==> src/rtl/decoder_pkg.sv <==
// Shared mode and FSM encodings for the index decoder pipeline.
// Pure types and constants; no timing or flow-control behaviour of its own.
package decoder_pkg;

  typedef enum logic [1:0] {
    MODE_DECODE = 2'b00,
    MODE_THERMO = 2'b01,
    MODE_SCAN   = 2'b10,
    MODE_RSVD   = 2'b11
  } mode_e;

  typedef enum logic {
    ST_IDLE = 1'b0,
    ST_SCAN = 1'b1
  } state_e;

endpackage

==> src/rtl/decoder_pipe_if.sv <==
// Request/beat bundle between a requester and decoder_pipe.
// Valid/ready on both sides; master drives requests and out_ready, slave is the decoder.
interface decoder_pipe_if #(
  parameter int IN_W  = 5,
  parameter int OUT_W = 2**IN_W
);
  logic             in_valid;
  logic             in_ready;
  logic [IN_W-1:0]  in_idx;
  logic [1:0]       in_mode;
  logic             out_valid;
  logic             out_ready;
  logic [OUT_W-1:0] out_data;
  logic             out_last;
  logic             out_err;

  modport master (
    output in_valid, in_idx, in_mode, out_ready,
    input  in_ready, out_valid, out_data, out_last, out_err
  );

  modport slave (
    input  in_valid, in_idx, in_mode, out_ready,
    output in_ready, out_valid, out_data, out_last, out_err
  );
endinterface

==> src/rtl/onehot_gen.sv <==
// Combinational index -> one-hot / thermometer pattern with out-of-range flag.
// Zero latency, no flow control; out-of-range indices yield an all-zero pattern.
module onehot_gen
  import decoder_pkg::*;
#(
  parameter int IN_W  = 5,
  parameter int OUT_W = 2**IN_W
) (
  input  logic [IN_W-1:0]  idx,
  input  mode_e            mode,
  output logic [OUT_W-1:0] pattern,
  output logic             err
);

  localparam logic [IN_W:0] OUT_W_L = (IN_W+1)'(OUT_W);

  always_comb begin
    err     = ({1'b0, idx} >= OUT_W_L);
    pattern = '0;
    if (!err) begin
      for (int i = 0; i < OUT_W; i++) begin
        pattern[i] = (mode == MODE_THERMO) ? (IN_W'(i) <= idx) : (IN_W'(i) == idx);
      end
    end
  end

endmodule

==> src/rtl/decoder_pipe.sv <==
// Index decoder (DECODE/THERMO/SCAN) with one registered output stage, 1-cycle latency.
// Backpressure: beat holds while out_ready=0; in_ready drops while stalled or scanning.
module decoder_pipe
  import decoder_pkg::*;
#(
  parameter int IN_W  = 5,
  parameter int OUT_W = 2**IN_W
) (
  input  logic           clk,
  input  logic           rst_n,
  decoder_pipe_if.slave  bus
);

  localparam logic [IN_W-1:0] LAST_IDX = IN_W'(OUT_W-1);

  state_e           state_q, state_d;
  logic [IN_W-1:0]  scan_cnt_q;
  logic             out_valid_q, out_last_q, out_err_q;
  logic [OUT_W-1:0] out_data_q;

  logic             in_fire, out_fire;
  logic [IN_W-1:0]  gen_idx;
  mode_e            gen_mode;
  logic [OUT_W-1:0] gen_pat;
  logic             gen_err;

  logic             load, load_last, clr_valid, cnt_load, cnt_inc;

  assign out_fire     = out_valid_q & bus.out_ready;
  assign bus.in_ready = rst_n & (state_q == ST_IDLE) & (~out_valid_q | bus.out_ready);
  assign in_fire      = bus.in_valid & bus.in_ready;

  // scan_cnt_q tracks the bit currently presented; the generator builds the next one
  assign gen_idx  = (state_q == ST_SCAN) ? scan_cnt_q + IN_W'(1) : bus.in_idx;
  assign gen_mode = (state_q == ST_SCAN) ? MODE_DECODE : mode_e'(bus.in_mode);

  onehot_gen #(
    .IN_W  (IN_W),
    .OUT_W (OUT_W)
  ) u_gen (
    .idx     (gen_idx),
    .mode    (gen_mode),
    .pattern (gen_pat),
    .err     (gen_err)
  );

  always_comb begin
    state_d   = state_q;
    load      = 1'b0;
    load_last = 1'b1;
    clr_valid = 1'b0;
    cnt_load  = 1'b0;
    cnt_inc   = 1'b0;
    case (state_q)
      ST_IDLE: begin
        if (in_fire) begin
          load = 1'b1;
          if (gen_mode == MODE_SCAN && !gen_err && bus.in_idx != LAST_IDX) begin
            load_last = 1'b0;
            cnt_load  = 1'b1;
            state_d   = ST_SCAN;
          end
        end else if (out_fire) begin
          clr_valid = 1'b1;
        end
      end
      ST_SCAN: begin
        if (out_fire) begin
          if (out_last_q) begin
            clr_valid = 1'b1;
            state_d   = ST_IDLE;
          end else begin
            load      = 1'b1;
            cnt_inc   = 1'b1;
            load_last = (gen_idx == LAST_IDX);
          end
        end
      end
      default: state_d = ST_IDLE;
    endcase
  end

  always_ff @(posedge clk or negedge rst_n) begin
    if (!rst_n) state_q <= ST_IDLE;
    else        state_q <= state_d;
  end

  always_ff @(posedge clk or negedge rst_n) begin
    if (!rst_n) begin
      out_valid_q <= 1'b0;
      out_data_q  <= '0;
      out_last_q  <= 1'b0;
      out_err_q   <= 1'b0;
      scan_cnt_q  <= '0;
    end else begin
      if (load) begin
        out_valid_q <= 1'b1;
        out_data_q  <= gen_pat;
        out_last_q  <= load_last;
        out_err_q   <= gen_err;
      end else if (clr_valid) begin
        out_valid_q <= 1'b0;
      end
      if (cnt_load)     scan_cnt_q <= bus.in_idx;
      else if (cnt_inc) scan_cnt_q <= scan_cnt_q + IN_W'(1);
    end
  end

  assign bus.out_valid = out_valid_q;
  assign bus.out_data  = out_data_q;
  assign bus.out_last  = out_last_q;
  assign bus.out_err   = out_err_q;

endmodule
==> src/flat_wrapper.sv <==
// flat-port wrapper written by rule: the top's interface ports become plain ports
module decoder_pipe_flat import decoder_pkg::*;
#(
  parameter int IN_W  = 5,
  parameter int OUT_W = 2**IN_W
)
  (clk, rst_n, bus_in_valid, bus_in_idx, bus_in_mode, bus_out_ready, bus_in_ready, bus_out_valid, bus_out_data, bus_out_last, bus_out_err);
  decoder_pipe_if #(.IN_W(IN_W), .OUT_W(OUT_W)) bus_i ();
  input  logic clk;
  input  logic rst_n;
  input wire logic [$bits(bus_i.in_valid)-1:0] bus_in_valid;
  input wire logic [$bits(bus_i.in_idx)-1:0] bus_in_idx;
  input wire logic [$bits(bus_i.in_mode)-1:0] bus_in_mode;
  input wire logic [$bits(bus_i.out_ready)-1:0] bus_out_ready;
  output wire logic [$bits(bus_i.in_ready)-1:0] bus_in_ready;
  output wire logic [$bits(bus_i.out_valid)-1:0] bus_out_valid;
  output wire logic [$bits(bus_i.out_data)-1:0] bus_out_data;
  output wire logic [$bits(bus_i.out_last)-1:0] bus_out_last;
  output wire logic [$bits(bus_i.out_err)-1:0] bus_out_err;
  assign bus_i.in_valid = bus_in_valid;
  assign bus_i.in_idx = bus_in_idx;
  assign bus_i.in_mode = bus_in_mode;
  assign bus_i.out_ready = bus_out_ready;
  assign bus_in_ready = bus_i.in_ready;
  assign bus_out_valid = bus_i.out_valid;
  assign bus_out_data = bus_i.out_data;
  assign bus_out_last = bus_i.out_last;
  assign bus_out_err = bus_i.out_err;
  decoder_pipe #(.IN_W(IN_W), .OUT_W(OUT_W)) u_core (.clk(clk), .rst_n(rst_n), .bus(bus_i));
endmodule
==> config.mk <==
export PLATFORM = ihp-sg13g2
export DESIGN_NAME = decoder_pipe_flat
export DESIGN_NICKNAME = d
export VERILOG_FILES = /design/src/rtl/decoder_pkg.sv /design/src/rtl/decoder_pipe_if.sv /design/src/rtl/onehot_gen.sv /design/src/rtl/decoder_pipe.sv /design/src/flat_wrapper.sv
export SDC_FILE = /design/constraint.sdc
export NUM_CORES = 1
export LEC_CHECK = 0
export ABC_AREA = 1
export CORE_MARGIN = 20
export CORE_UTILIZATION = 56
export CTS_BUF_LIST = sg13g2_buf_4 sg13g2_buf_8 sg13g2_buf_16
export DETAILED_ROUTE_END_ITERATION = 7
export DONT_BUFFER_PORTS = 1
export PLACE_DENSITY = 0.74
export REMOVE_ABC_BUFFERS = 1
export SYNTH_ARGS = -nofsm -noshare
export SYNTH_HDL_FRONTEND = slang
export SYNTH_SLANG_ARGS = --single-unit
==> constraint.sdc <==
create_clock -name clk -period 3 [get_ports clk]
set_input_delay 0.15 -clock clk [delete_from_list [all_inputs] [get_ports clk]]
set_output_delay 0.15 -clock clk [all_outputs]
set_load 0.1 [all_outputs]
# Word level (Yosys, flattened, before mapping)
# Index checks and enable logic that the tools add are counted.
[totals]
wordCells = 141
inputBits = 11
regBits = 40
output_inout_bits = 36
[classes]
bitwise = 7
n_addsub = 1
n_mux = 58
reduce_logical = 4
magnitude_cmp = 31
eq_ne = 35
[op_table]
columns = ["op", "n"]
rows = [
  ["equality test 5 bit, first input constant", 16],
  ["<= comparator 5 bit, first input constant", 16],
  ["two-way mux 1 bit", 50],
  ["equality test 4 x 5 -> 1 bit, first input constant", 8],
  ["<= comparator 4 x 5 -> 1 bit, first input constant", 8],
  ["equality test 3 x 5 -> 1 bit, first input constant", 4],
  ["<= comparator 3 x 5 -> 1 bit, first input constant", 4],
  ["two-way mux 5 bit", 3],
  ["equality test 2 x 5 -> 1 bit, first input constant", 2],
  ["<= comparator 2 x 5 -> 1 bit, first input constant", 2],
  ["case mux 1 bit (2 select lines)", 4],
  ["adder 5 x 1 -> 5 bit, second input constant", 1],
  ["equality test 1 x 5 -> 1 bit, first input constant", 1],
  ["equality test 5 bit, second input constant", 1],
  ["<= comparator 1 x 5 -> 1 bit, first input constant", 1],
  ["zero test 5 bit", 1],
  ["!= test 5 bit, second input constant", 1],
  ["bitwise AND 1 bit", 4],
  ["nonzero test 2 bit", 2],
  ["equality test 2 x 1 -> 1 bit, second input constant", 1],
  ["equality test 2 bit, second input constant", 1],
  ["two-way mux 2 bit", 1],
  ["NOT 1 bit", 2],
  ["logical AND 1 bit", 1],
  ["bitwise OR 1 bit", 1],
]

# Longest topological paths before layout
# Gate-level depths: netlist (run 1).
[depth]
word_depth = 8
mapped_depth = 12
mapped_depth_nobuf = 12

# Hierarchy
# Synthesis (run 1) repeated with hierarchy kept, for this count alone.
[hier_totals]
hier_cells = 289
hier_area_um2 = 4599.4
[by_module_without_submodules]
columns = ["module", "n_inst", "cells_per_inst", "area_per_inst_um2", "seq_area_each_um2"]
rows = [
  ["decoder_pipe", 1, 161, 3485.3, 2008.5],
  ["onehot_gen", 1, 128, 1114.0, 0.0],
]

# Worst setup path after synthesis (run 1)
# No wires, ideal clock.
[synth_timing]
kind = "register to register"
startpoint = "reg u_core.out_valid_q, in the netlist u_core.bus.out_valid"
endpoint = "reg u_core.scan_cnt_q[0]"
t_arrival_ns = 1.579
setup_slack_ns = 1.298
path_stages_with_launch = 9
path_buffers = 0
t_required_ns = 2.876
synth_period_minus_slack_ns = 1.702
setup_ns = 0.124
path_cell_list = "dfrbpq_1 -> nand2b_1 -> and3_1 -> nand2_1 -> nor2_1 -> nor2_1 -> nor2_1 -> a21oi_1 -> a21oi_1"
[synth_via]
elab_chain_len = 7
word_cells_on_any_way = 11
classes_between = "mux (5); bitwise (5); reduce/logical (1)"
[synth_lines]
columns = ["item", "line", "source"]
rows = [
  ["from (decl)", "decoder_pipe.sv:18", "logic out_valid_q, out_last_q, out_err_q;"],
  ["from (signal assigned)", "decoder_pipe.sv:90", "out_valid_q <= 1'b0;"],
  ["from (signal assigned)", "decoder_pipe.sv:97", "out_valid_q <= 1'b1;"],
  ["from (signal assigned)", "decoder_pipe.sv:102", "out_valid_q <= 1'b0;"],
  ["NOT 1 bit (*)", "decoder_pipe.sv:30", "assign bus.in_ready = rst_n & (state_q == ST_IDLE) & (~out_valid_q | bus.out_ready);"],
  ["bitwise OR 1 bit (*)", "decoder_pipe.sv:30", ""],
  ["bitwise AND 1 bit (*)", "decoder_pipe.sv:30", ""],
  ["net bus_in_ready", "flat_wrapper.sv:15", "output wire logic [$bits(bus_i.in_ready)-1:0] bus_in_ready;"],
  ["bitwise AND 1 bit (*)", "decoder_pipe.sv:31", "assign in_fire = bus.in_valid & bus.in_ready;"],
  ["two-way mux 1 bit (*)", "decoder_pipe.sv:56", "if (in_fire) begin"],
  ["two-way mux 1 bit (*)", "decoder_pipe.sv:54", "case (state_q)"],
  ["two-way mux 5 bit or nonzero test 2 bit (tied branches)", "-", ""],
  ["to (signal assigned)", "decoder_pipe.sv:104", "if (cnt_load) scan_cnt_q <= bus.in_idx;"],
  ["to (signal assigned)", "decoder_pipe.sv:105", "else if (cnt_inc) scan_cnt_q <= scan_cnt_q + IN_W'(1);"],
  ["to (decl)", "decoder_pipe.sv:17", "logic [IN_W-1:0] scan_cnt_q;"],
]
# Mark *: on every way through the listed nets, which the timed path passes. The rest lies on a longest branch.
# A chain may end at the register's enable or synchronous reset.

# Worst setup path after layout (run 1)
[layout_timing]
startpoint = "reg u_core.out_valid_q, in the netlist u_core.bus.out_valid"
endpoint = "reg u_core.out_data_q[25], in the netlist u_core.bus.out_data[25]"
[layout_via]
elab_chain_len = 6
word_cells_on_any_way = 8
classes_between = "mux (3); bitwise (5)"
[layout_lines]
columns = ["item", "line", "source"]
rows = [
  ["NOT 1 bit", "decoder_pipe.sv:30", ""],
  ["bitwise OR 1 bit", "decoder_pipe.sv:30", ""],
  ["bitwise AND 1 bit", "decoder_pipe.sv:30", ""],
  ["net bus_in_ready", "flat_wrapper.sv:15", ""],
  ["bitwise AND 1 bit", "decoder_pipe.sv:31", ""],
  ["two-way mux 1 bit", "decoder_pipe.sv:56", ""],
  ["case mux 1 bit (2 select lines)", "decoder_pipe.sv:54", ""],
  ["to (signal assigned)", "decoder_pipe.sv:98", "out_data_q <= gen_pat;"],
  ["to (decl)", "decoder_pipe.sv:19", "logic [OUT_W-1:0] out_data_q;"],
]
# The timed path passes the listed nets, and every way through them passes these cells.

==> run metrics, run 1 <==
status finished, final reports clean; area share of the largest cell type after synthesis 44.9%; CP Launch Type register; Largest delay share family, worst path simple AND/OR/NAND/NOR gates; Reg power frac 69.6%; hold crit path type in -> async; initial antenna violation count 0; Final ANT Viol Nets 0; f_max 476 MHz; clock buffer depth 2; Syn. warnings 1; wire length on Metal3 4120 µm; most instantiated cells after synthesis nand2_1 (63), nor2_1 (58), dfrbpq_1 (40); first drt pass iteration count 4; combinational share of power 22.2%; n_diodes 0; register bit total from synthesis 40; dpl hpwl 6360 µm; final wirelength 8170 µm; cell mode on critical path buf_1; Power per Cell Area 616 mW/mm²; nature of the critical path endpoint register; hold_buf cts 0; Root Driver buf_4; GPL Wtd Cong 0.502; cts repair resizes 0; Fin Hold WS 0.0219 ns; CTS tree built; via count 2130; first-pass GRT wire length 13300 µm; NetSw 0.00138 W; Die Y about 130 µm; Cells after Synth 327; Final #Nets 356; Critical path buffers and inverters 4; n_taps 0; max cap viols 0; Slew Limit Headroom 81.5%; Slowest-stage cell, CP dfrbpq_1; layout cell share with drive strength beyond 1 7.58%; worst skew pair latency 0.23 ns; CP arrival 2.20 ns; Via density 6.21; largest net degree at the start of global routing 42; max-fanout violation count 0; Slew Limit Fails 0; Num Clock Sinks 40; Initial DRC Count 92; Clock power frac 8.1%; Worst Path Required 3.10 ns; Post-CTS Setup Bufs 0; clock slew at reported path FFs 0.04 ns; Overall Global Routing Usage 7.42%; critical path type reg -> reg; count leader, synth nand2_1; Int Power 0.00138 W; CTS Buf Count 9; ranking of synthesized cells by area dfrbpq_1 (45%), nand2_1 (10%), nor2_1 (9.7%); wire length on Metal4 172 µm; initial core utilization between 50% and 60%; Area growth syn-to-layout 2.66%; sw frac 50.0%; ys flop type dfrbpq_1; Die Wd 128 µm; Residual DRC 0; Finished Cell Area ~0.0045 mm²; Synth Cell Area 0.00436 mm²; grt total ovfl 0; Final setup viols 0; IO Pins 47; Placed Area between 0.004 and 0.005 mm²; period utilization 70.0%; die area 0.0164 mm²; Synth area leader dfrbpq_1; Max stage delay on crit path 0.47 ns; TNS Setup 0 ns; maximum vdd drop 5250 µV; RSZ-0062 raised after global routing no; Cell Chain, Critical Path nand2b_1 > and3_1 > nand2_1 > nand2_2 > inv_1 > buf_1 > buf_1 > buf_1 > nor2_1 > a22oi_1; CTS H-tree lvls 3; Layout Skew 0.00428 ns; Worst Max-Slew Pin Slew 0.463 ns; WL per Instance 23.8 µm; Yosys cell types 27; Tmin final 2.10 ns; Static Leak 186 nW; IO buf count 0; Final Hold Fails 0; vias in the first global route 2228; core area 0.00730 mm²; WL Metal2 3880 µm; syn_area_per_cell about 13 µm²; crit path max fanout 8; row count 22; Seq/Total Area, Yosys 44.9%
## cells by family (layout without fill, tap and decap cells)
| kind of cell | count (synthesis) | after routing | synth area share, % |
|---|---|---|---|
| AND/OR/NAND/NOR | 185 | 185 | 34.7 |
| AO/OA/AOI/OAI | 51 | 51 | 11.1 |
| buffers and inverters | 48 | 64 | 8.32 |
| flip-flops | 40 | 40 | 44.9 |
| other | 1 | 1 | 0.166 |
| XOR/XNOR | 1 | 1 | 0.333 |
| multiplexers | 1 | 1 | 0.416 |
## cells in the final DEF, fill, tap and decap left out, types with 2 or more instances in the layout
cell type and n:
a21oi_1 28, a22oi_1 13, buf_1 18, buf_4 9, dfrbpq_1 40, inv_1 32, inv_2 3, inv_4 2
nand2_1 63, nand2_2 5, nand2b_1 4, nand3_1 32, nand4_1 2, nor2_1 58, nor2_2 3, nor2b_1 2
nor3_1 10, nor3_2 3, o21ai_1 10
## registers in the layout, indices dropped and copies added (netlist names)
| register | flops |
|---|---|
| u_core.bus.out_data | 32 |
| u_core.scan_cnt_q | 5 |
| u_core.bus.out_last | 1 |
| u_core.state_q | 1 |
| u_core.bus.out_valid | 1 |
## stage by stage
stage / instances / power (W) / setup slack, ns / util (%)
2_1_floorplan: 316 / 0.00235 / 0.887 / -
3_3_place_gp: 334 / 0.00254 / 0.969 / 59.5
3_5_place_dp: 334 / 0.00255 / 0.928 / 59.5
4_1_cts: 343 / 0.00278 / 0.902 / 61.3
5_1_grt: 343 / 0.00290 / 0.752 / 61.3
6_report: 343 / 0.00276 / 0.899 / 61.3
## cell type report
class / count / area (µm²)
Clock buffer: 9 / 131
Fill cell: 431 / 2830
Inverter: 37 / 218
Multi-Input combinational cell: 238 / 2030
Sequential cell: 40 / 1960
Tie cell: 1 / 7.26
Timing Repair Buffer: 18 / 131
## final timing paths
check | startpoint | end | slack, ns | cells past startpoint
worst max-delay path | u_core.bus.out_valid | u_core.bus.out_data[25] | 0.90 | 10
worst min-delay path | rst_n | u_core.bus.out_data[6] | 0.02 | 0
worst max register to register | u_core.bus.out_valid | u_core.bus.out_data[25] | 0.90 | 10
worst min register to register | u_core.scan_cnt_q[4] | u_core.scan_cnt_q[4] | 0.32 | 2
max in group asynchronous | rst_n | u_core.bus.out_data[20] | 2.95 | 0
min in group clk | bus_in_idx[0] | u_core.scan_cnt_q[0] | 0.05 | 2
## routing by layer
metal	track usage (%)	up-vias	part of all wire, %
Metal3	13.0	36	50
Metal4	0	0	2.1
Metal2	17.1	960	47
Metal5	0	-	0
Metal1	-	1134	-
## worst register-to-register path, stage by stage (launching register included)
cell	delay (ns)
dfrbpq_1	0.47
nand2b_1	0.15
and3_1	0.34
nand2_1	0.16
nand2_2	0.11
inv_1	0.10
buf_1	0.16
buf_1	0.15
buf_1	0.17
nor2_1	0.08
a22oi_1	0.08
## power by group through the flow
stage	clock, W	combinational, W	sequential, W
after floorplan	0	0.000457	0.00189
after global placement	0	0.000602	0.00194
after detailed placement	0	0.000602	0.00194
after CTS	0.000231	0.000610	0.00194
after global routing	0.000252	0.000692	0.00196
final	0.000224	0.000613	0.00192
No activity file was read; power rests on OpenSTA's default activity.
==> inputs of run 2 (changes only) <==
- clock period: 3 -> 2 ns (I/O delays scaled with it)
==> run 2 against run 1 <==
Utilization rose by 2.5 points. Final cell count rose by 4.7%. Die area did not move. Critical path type unchanged. Register-to-register slack got worse by 0.45 ns. Clock skew rose by 0.0011 ns. Critical path depth rose by 2. Non-clock buffer count rose by 16. Worst hold slack got worse by 0.0089 ns. Sequential power rose by 47%.
==> run metrics, run 2 (synthesized netlist as in run 1, its figures left out) <==
Root Driver buf_4; global routing Metal2 resource utilization 19.2%; layout cell share with drive strength beyond 1 7.52%; Post-CTS Setup Bufs 0; Static Leak between 150 and 200 nW; Place WS 0.512 ns; die area ~0.016 mm²; wire length on Metal3 4410 µm; Slowest-stage cell, CP dfrbpq_1; CTS tree built; Slew Limit Fails 0; WL Metal2 4450 µm; placed insts 338; Final ANT Viol Nets 0; grt total ovfl 0; core area 0.00730 mm²; Hold Path End u_core.scan_cnt_q[4]; Metal3 Use GR 13.1%; GPL Wtd Cong 0.491; first drt pass iteration count 4; max-fanout violation count 0; Die Wd around 130 µm; hold_buf cts 7; first-pass GRT wire length 14100 µm; status finished, final reports clean; CP arrival 1.67 ns; vias in the first global route 2269; Finished Cell Area 0.00466 mm²; Slew Limit Headroom 81.9%; worst reg-to-reg path cell count 12; worst skew pair latency 0.23 ns; Overall Global Routing Usage under 10%; busiest layer in global routing Metal2; commonest cells after routing, fill and taps aside nand2_1 (63), nor2_1 (58), dfrbpq_1 (40); Worst Max-Slew Pin Slew roughly 0.45 ns; maximum vdd drop 6400 µV; WL per Instance roughly 25 µm; initial antenna violation count 0; Worst Path Required between 2 and 2.5 ns; fin util 63.8%; CTS H-tree lvls 3; Power per Cell Area 898 mW/mm²; n_diodes 0; Tmin final 1.55 ns; CP Launch Type register; Layout Cells excl Fill 359; initial core utilization around three fifths; worst reg2reg path startpoint u_core.scan_cnt_q[0]; nature of the critical path endpoint register; period utilization 77.4%; via count 2217; IO Pins 47; f_max 646 MHz; RSZ-0062 raised after global routing no; cts repair resizes 0; Area growth syn-to-layout 6.82%; Via density between 6 and 7; max cap viols 0; RR Endpoint u_core.bus.out_data[9]; crit path max fanout 7; cell mode on critical path nor2_1; Residual DRC 0; Hold Crit Start bus_in_idx[4]; Final Hold Fails 0; Cell Chain, Critical Path nand2_1 > nor2b_1 > nand2_1 > nand3_1 > nand2_1 > buf_2 > nor2_1 > nand2_1 > nor2_1 > nor2_1 > nor2_1 > nor2_1; Final #Nets 372; IO buf count 0; final worst setup slack 0.451 ns; hold crit path type in -> reg; max reg flops 32; critical path type reg -> reg; largest net degree at the start of global routing 36; worst hold path cell count 2; n_taps 0; Max stage delay on crit path 0.25 ns; Num Clock Sinks 40; Final setup viols 0; clock slew at reported path FFs ~0.040 ns; row count 22; final wirelength 9090 µm; Metal4 Usage GRT less than 1%; dpl hpwl 6600 µm; internal reg-to-reg setup slack 0.45 ns; Initial DRC Count 117; TNS Setup 0 ns; wire length on Metal4 215 µm; Layout Skew 0.00538 ns; CTS Buf Count 9; Die Y about 130 µm; commonest non-fill, non-tap cell in the layout nand2_1; clock buffer depth 2; Placed Area 0.00438 mm²
[run 2: cell count changes in the layout (fill, tap and decap cells not counted)]
| cell | change |
|---|---|
| buf_1 | +8 |
| buf_2 | +1 |
| dlygate4sd3_1 | +7 |
[run 2: area by class of cell]
class	instances	area (µm²)
fillers	397	2650
multi-input cells	238	2030
flip-flops and latches	40	1960
repair buffers	34	312
inverters	37	218
clock buffers	9	131
tie cells	1	7.26
[run 2: worst max path at each step]
stage	startpoint	cells past startpoint	slack, ns	end
final	u_core.scan_cnt_q[0]	12	0.45	u_core.bus.out_data[9]
after CTS	u_core.state_q	9	0.51	u_core.bus.out_data[13]
after global routing	u_core.scan_cnt_q[0]	12	0.33	u_core.bus.out_data[8]
after floorplan	u_core.bus.out_valid	7	-0.11	u_core.bus.out_data[25]
after global placement	u_core.scan_cnt_q[0]	12	0.50	u_core.bus.out_data[6]
after detailed placement	u_core.scan_cnt_q[0]	13	0.51	u_core.bus.out_data[9]
[run 2: per-stage QoR]
| stage | total power, W | hold slack, ns |
|---|---|---|
| 6_report | 0.00418 | 0.0130 |
| 3_5_place_dp | 0.00383 | 0.218 |
| 3_3_place_gp | 0.00382 | 0.216 |
| 5_1_grt | 0.00438 | 0.00470 |
| 4_1_cts | 0.00420 | 0.00709 |
| 2_1_floorplan | 0.00352 | 0.197 |
[run 2: power by group]
part / internal (W) / switching, W
Sequential: 0.00160 / 0.00122
Combinational: 0.000322 / 0.000701
Clock: 0.000165 / 0.000174
Total: 0.00208 / 0.00210
[run 2: metal layers]
metal   vias up  share of wire, %
Metal1     1159                 -
Metal2     1004                49
Metal3       52                49
Metal4        2               2.4
Metal5        -              0.15
[run 2: worst max-delay path: cells and delay by family, from the launching register on]
family	cells	cell delay, ns
buffers and inverters	1	0.18
and+or+nand+nor	11	1.01
DFF	1	0.25
==> inputs of run 3 (changes only) <==
- clock period: 2 -> 1.45 ns (I/O delays scaled with it)
==> run 3 against run 2 <==
Utilization is 5.3 points higher. Register-to-register slack worse by 0.34 ns. Critical path depth is 2 lower. Final cell count is 12% higher. Sequential share of layout area is 3.2 points lower. Die area stayed put. Via count is 7.0% higher. Sequential cell count stayed put. Power is 44% higher.
==> run metrics, run 3 (synthesized netlist as in run 1, its figures left out) <==
Finished Cell Area between 0.005 and 0.006 mm²; period utilization 92.5%; Area growth syn-to-layout 15.8%; initial antenna violation count 0; wire length on Metal3 4300 µm; total power 0.00602 W; max cap viols 0; Slowest-stage cell, CP dfrbpq_1; cell mode on critical path nand2_1; Slew Limit Fails 0; CTS tree built; Placed Area 0.00466 mm²; Static Leak 160 nW; grt total ovfl 0; final wirelength 9090 µm; clock slew at reported path FFs ~0.040 ns; IO buf count 0; status finished, final reports clean; f_max 745 MHz; Cell Chain, Critical Path nand2_1 > nand2b_1 > nand2_1 > nand2_1 > nand2b_2 > inv_2 > nand2_1 > nor2_1 > nand3_1 > a21oi_1; vias in the first global route about 2300; Die Wd roughly 130 µm; Via density 5.89; Residual DRC 0; hold crit path type in -> reg; Overall Global Routing Usage 7.86%; commonest cells after routing, fill and taps aside buf_1 (64), nand2_1 (60), nor2_1 (54); Num Clock Sinks 40; wire length on Metal4 384 µm; CTS Buf Count 9; Max stage delay on crit path 0.22 ns; via count around 2400; WL Metal2 4400 µm; core area roughly 0.0073 mm²; first-pass GRT wire length 14200 µm; WL per Instance 22.6 µm; GPL Wtd Cong between 0.4 and 0.5; n_diodes 0; initial core utilization 59.7%; largest net degree at the start of global routing between 40 and 50; max reg flops 32; Worst Path Required around 1.6 ns; dpl hpwl 6830 µm; Final ANT Viol Nets 0; clock buffer depth 2; Final #Nets 416; CTS H-tree lvls 3; IO Pins 47; Final Hold Fails 0; maximum vdd drop ~12000 µV; Tmin final approximately 1.3 ns; critical path type reg -> reg; CP arrival 1.44 ns; worst skew pair latency 0.22 ns; Place WS 0.0325 ns; Die Y 128 µm; Root Driver buf_4; Initial DRC Count 117; final worst setup slack 0.109 ns; crit path max fanout 7; RSZ-0062 raised after global routing yes; n_taps 0; die area between 0.015 and 0.02 mm²; commonest non-fill, non-tap cell in the layout buf_1; CP Launch Type register; Layout Skew 0.00600 ns; Final setup viols 0; Worst Max-Slew Pin Slew 0.449 ns; row count 22; Power per Cell Area 1190 mW/mm²; max-fanout violation count 0; layout cell share with drive strength beyond 1 10.4%; nature of the critical path endpoint register; Fin Hold WS 0.0239 ns; Slew Limit Headroom roughly 80%; first drt pass iteration count 4
run 3: cell type report:
cell class                 count  area, µm²
multi-input combinational    238       2060
inverter                      37        220
sequential                    40       1960
tie                            1       7.26
timing repair buffer          78        670
fill                         393       2260
clock buffer                   9        131
run 3: power breakdown:
group	total (W)	internal, W	switching [W]
clock	0.000460	0.000227	0.000233
combinational	0.00317	0.000620	0.00255
sequential	0.00238	0.00220	0.000182
total	0.00602	0.00305	0.00297
run 3: worst max-delay path, delay by kind of cell (launching register included):
family                 cells  cell delay (ns)
DFF                        1             0.22
and+or+nand+nor            8             0.78
AOI/OAI and AO/OA          1             0.11
buffers and inverters      1             0.10
run 3: repair_timing:
item | 4_1_cts | 5_1_grt
setup buffers | 0 | 4
gates resized for setup | 0 | 11
hold endpoints to repair | 46 | 1
setup endpoints to repair | 0 | 34
hold buffers | 7 | 1
run 3: final timing paths:
path / start / end / slack (ns) / cells past startpoint
setup / recovery: u_core.scan_cnt_q[1] / u_core.bus.out_data[14] / 0.11 / 10
hold / removal: bus_in_mode[1] / u_core.state_q / 0.02 / 2
setup reg to reg: u_core.scan_cnt_q[1] / u_core.bus.out_data[14] / 0.11 / 10
hold reg to reg: u_core.bus.out_data[21] / u_core.bus.out_data[21] / 0.30 / 2
max in group asynchronous: rst_n / u_core.bus.out_data[22] / 0.63 / 3
min in group asynchronous: rst_n / u_core.bus.out_data[8] / 0.46 / 2
run 3: per-layer routing:
metal   global-route usage (%)  vias to the layer above  part of all wire, %
Metal1                       -                     1250                    -
Metal2                    19.7                     1052                   48
Metal3                    12.6                       70                   47
Metal4                       0                        0                  4.2
Metal5                       0                        -                    0
run 3: metrics by stage:
stage	std cells	TNS, ns	util (%)
finish	403	0	69.1
global route	403	-0.0207	69.1
CTS	391	0	67.2
detailed placement	375	0	63.9
global placement	375	0	63.9
floorplan	316	-19.70	-
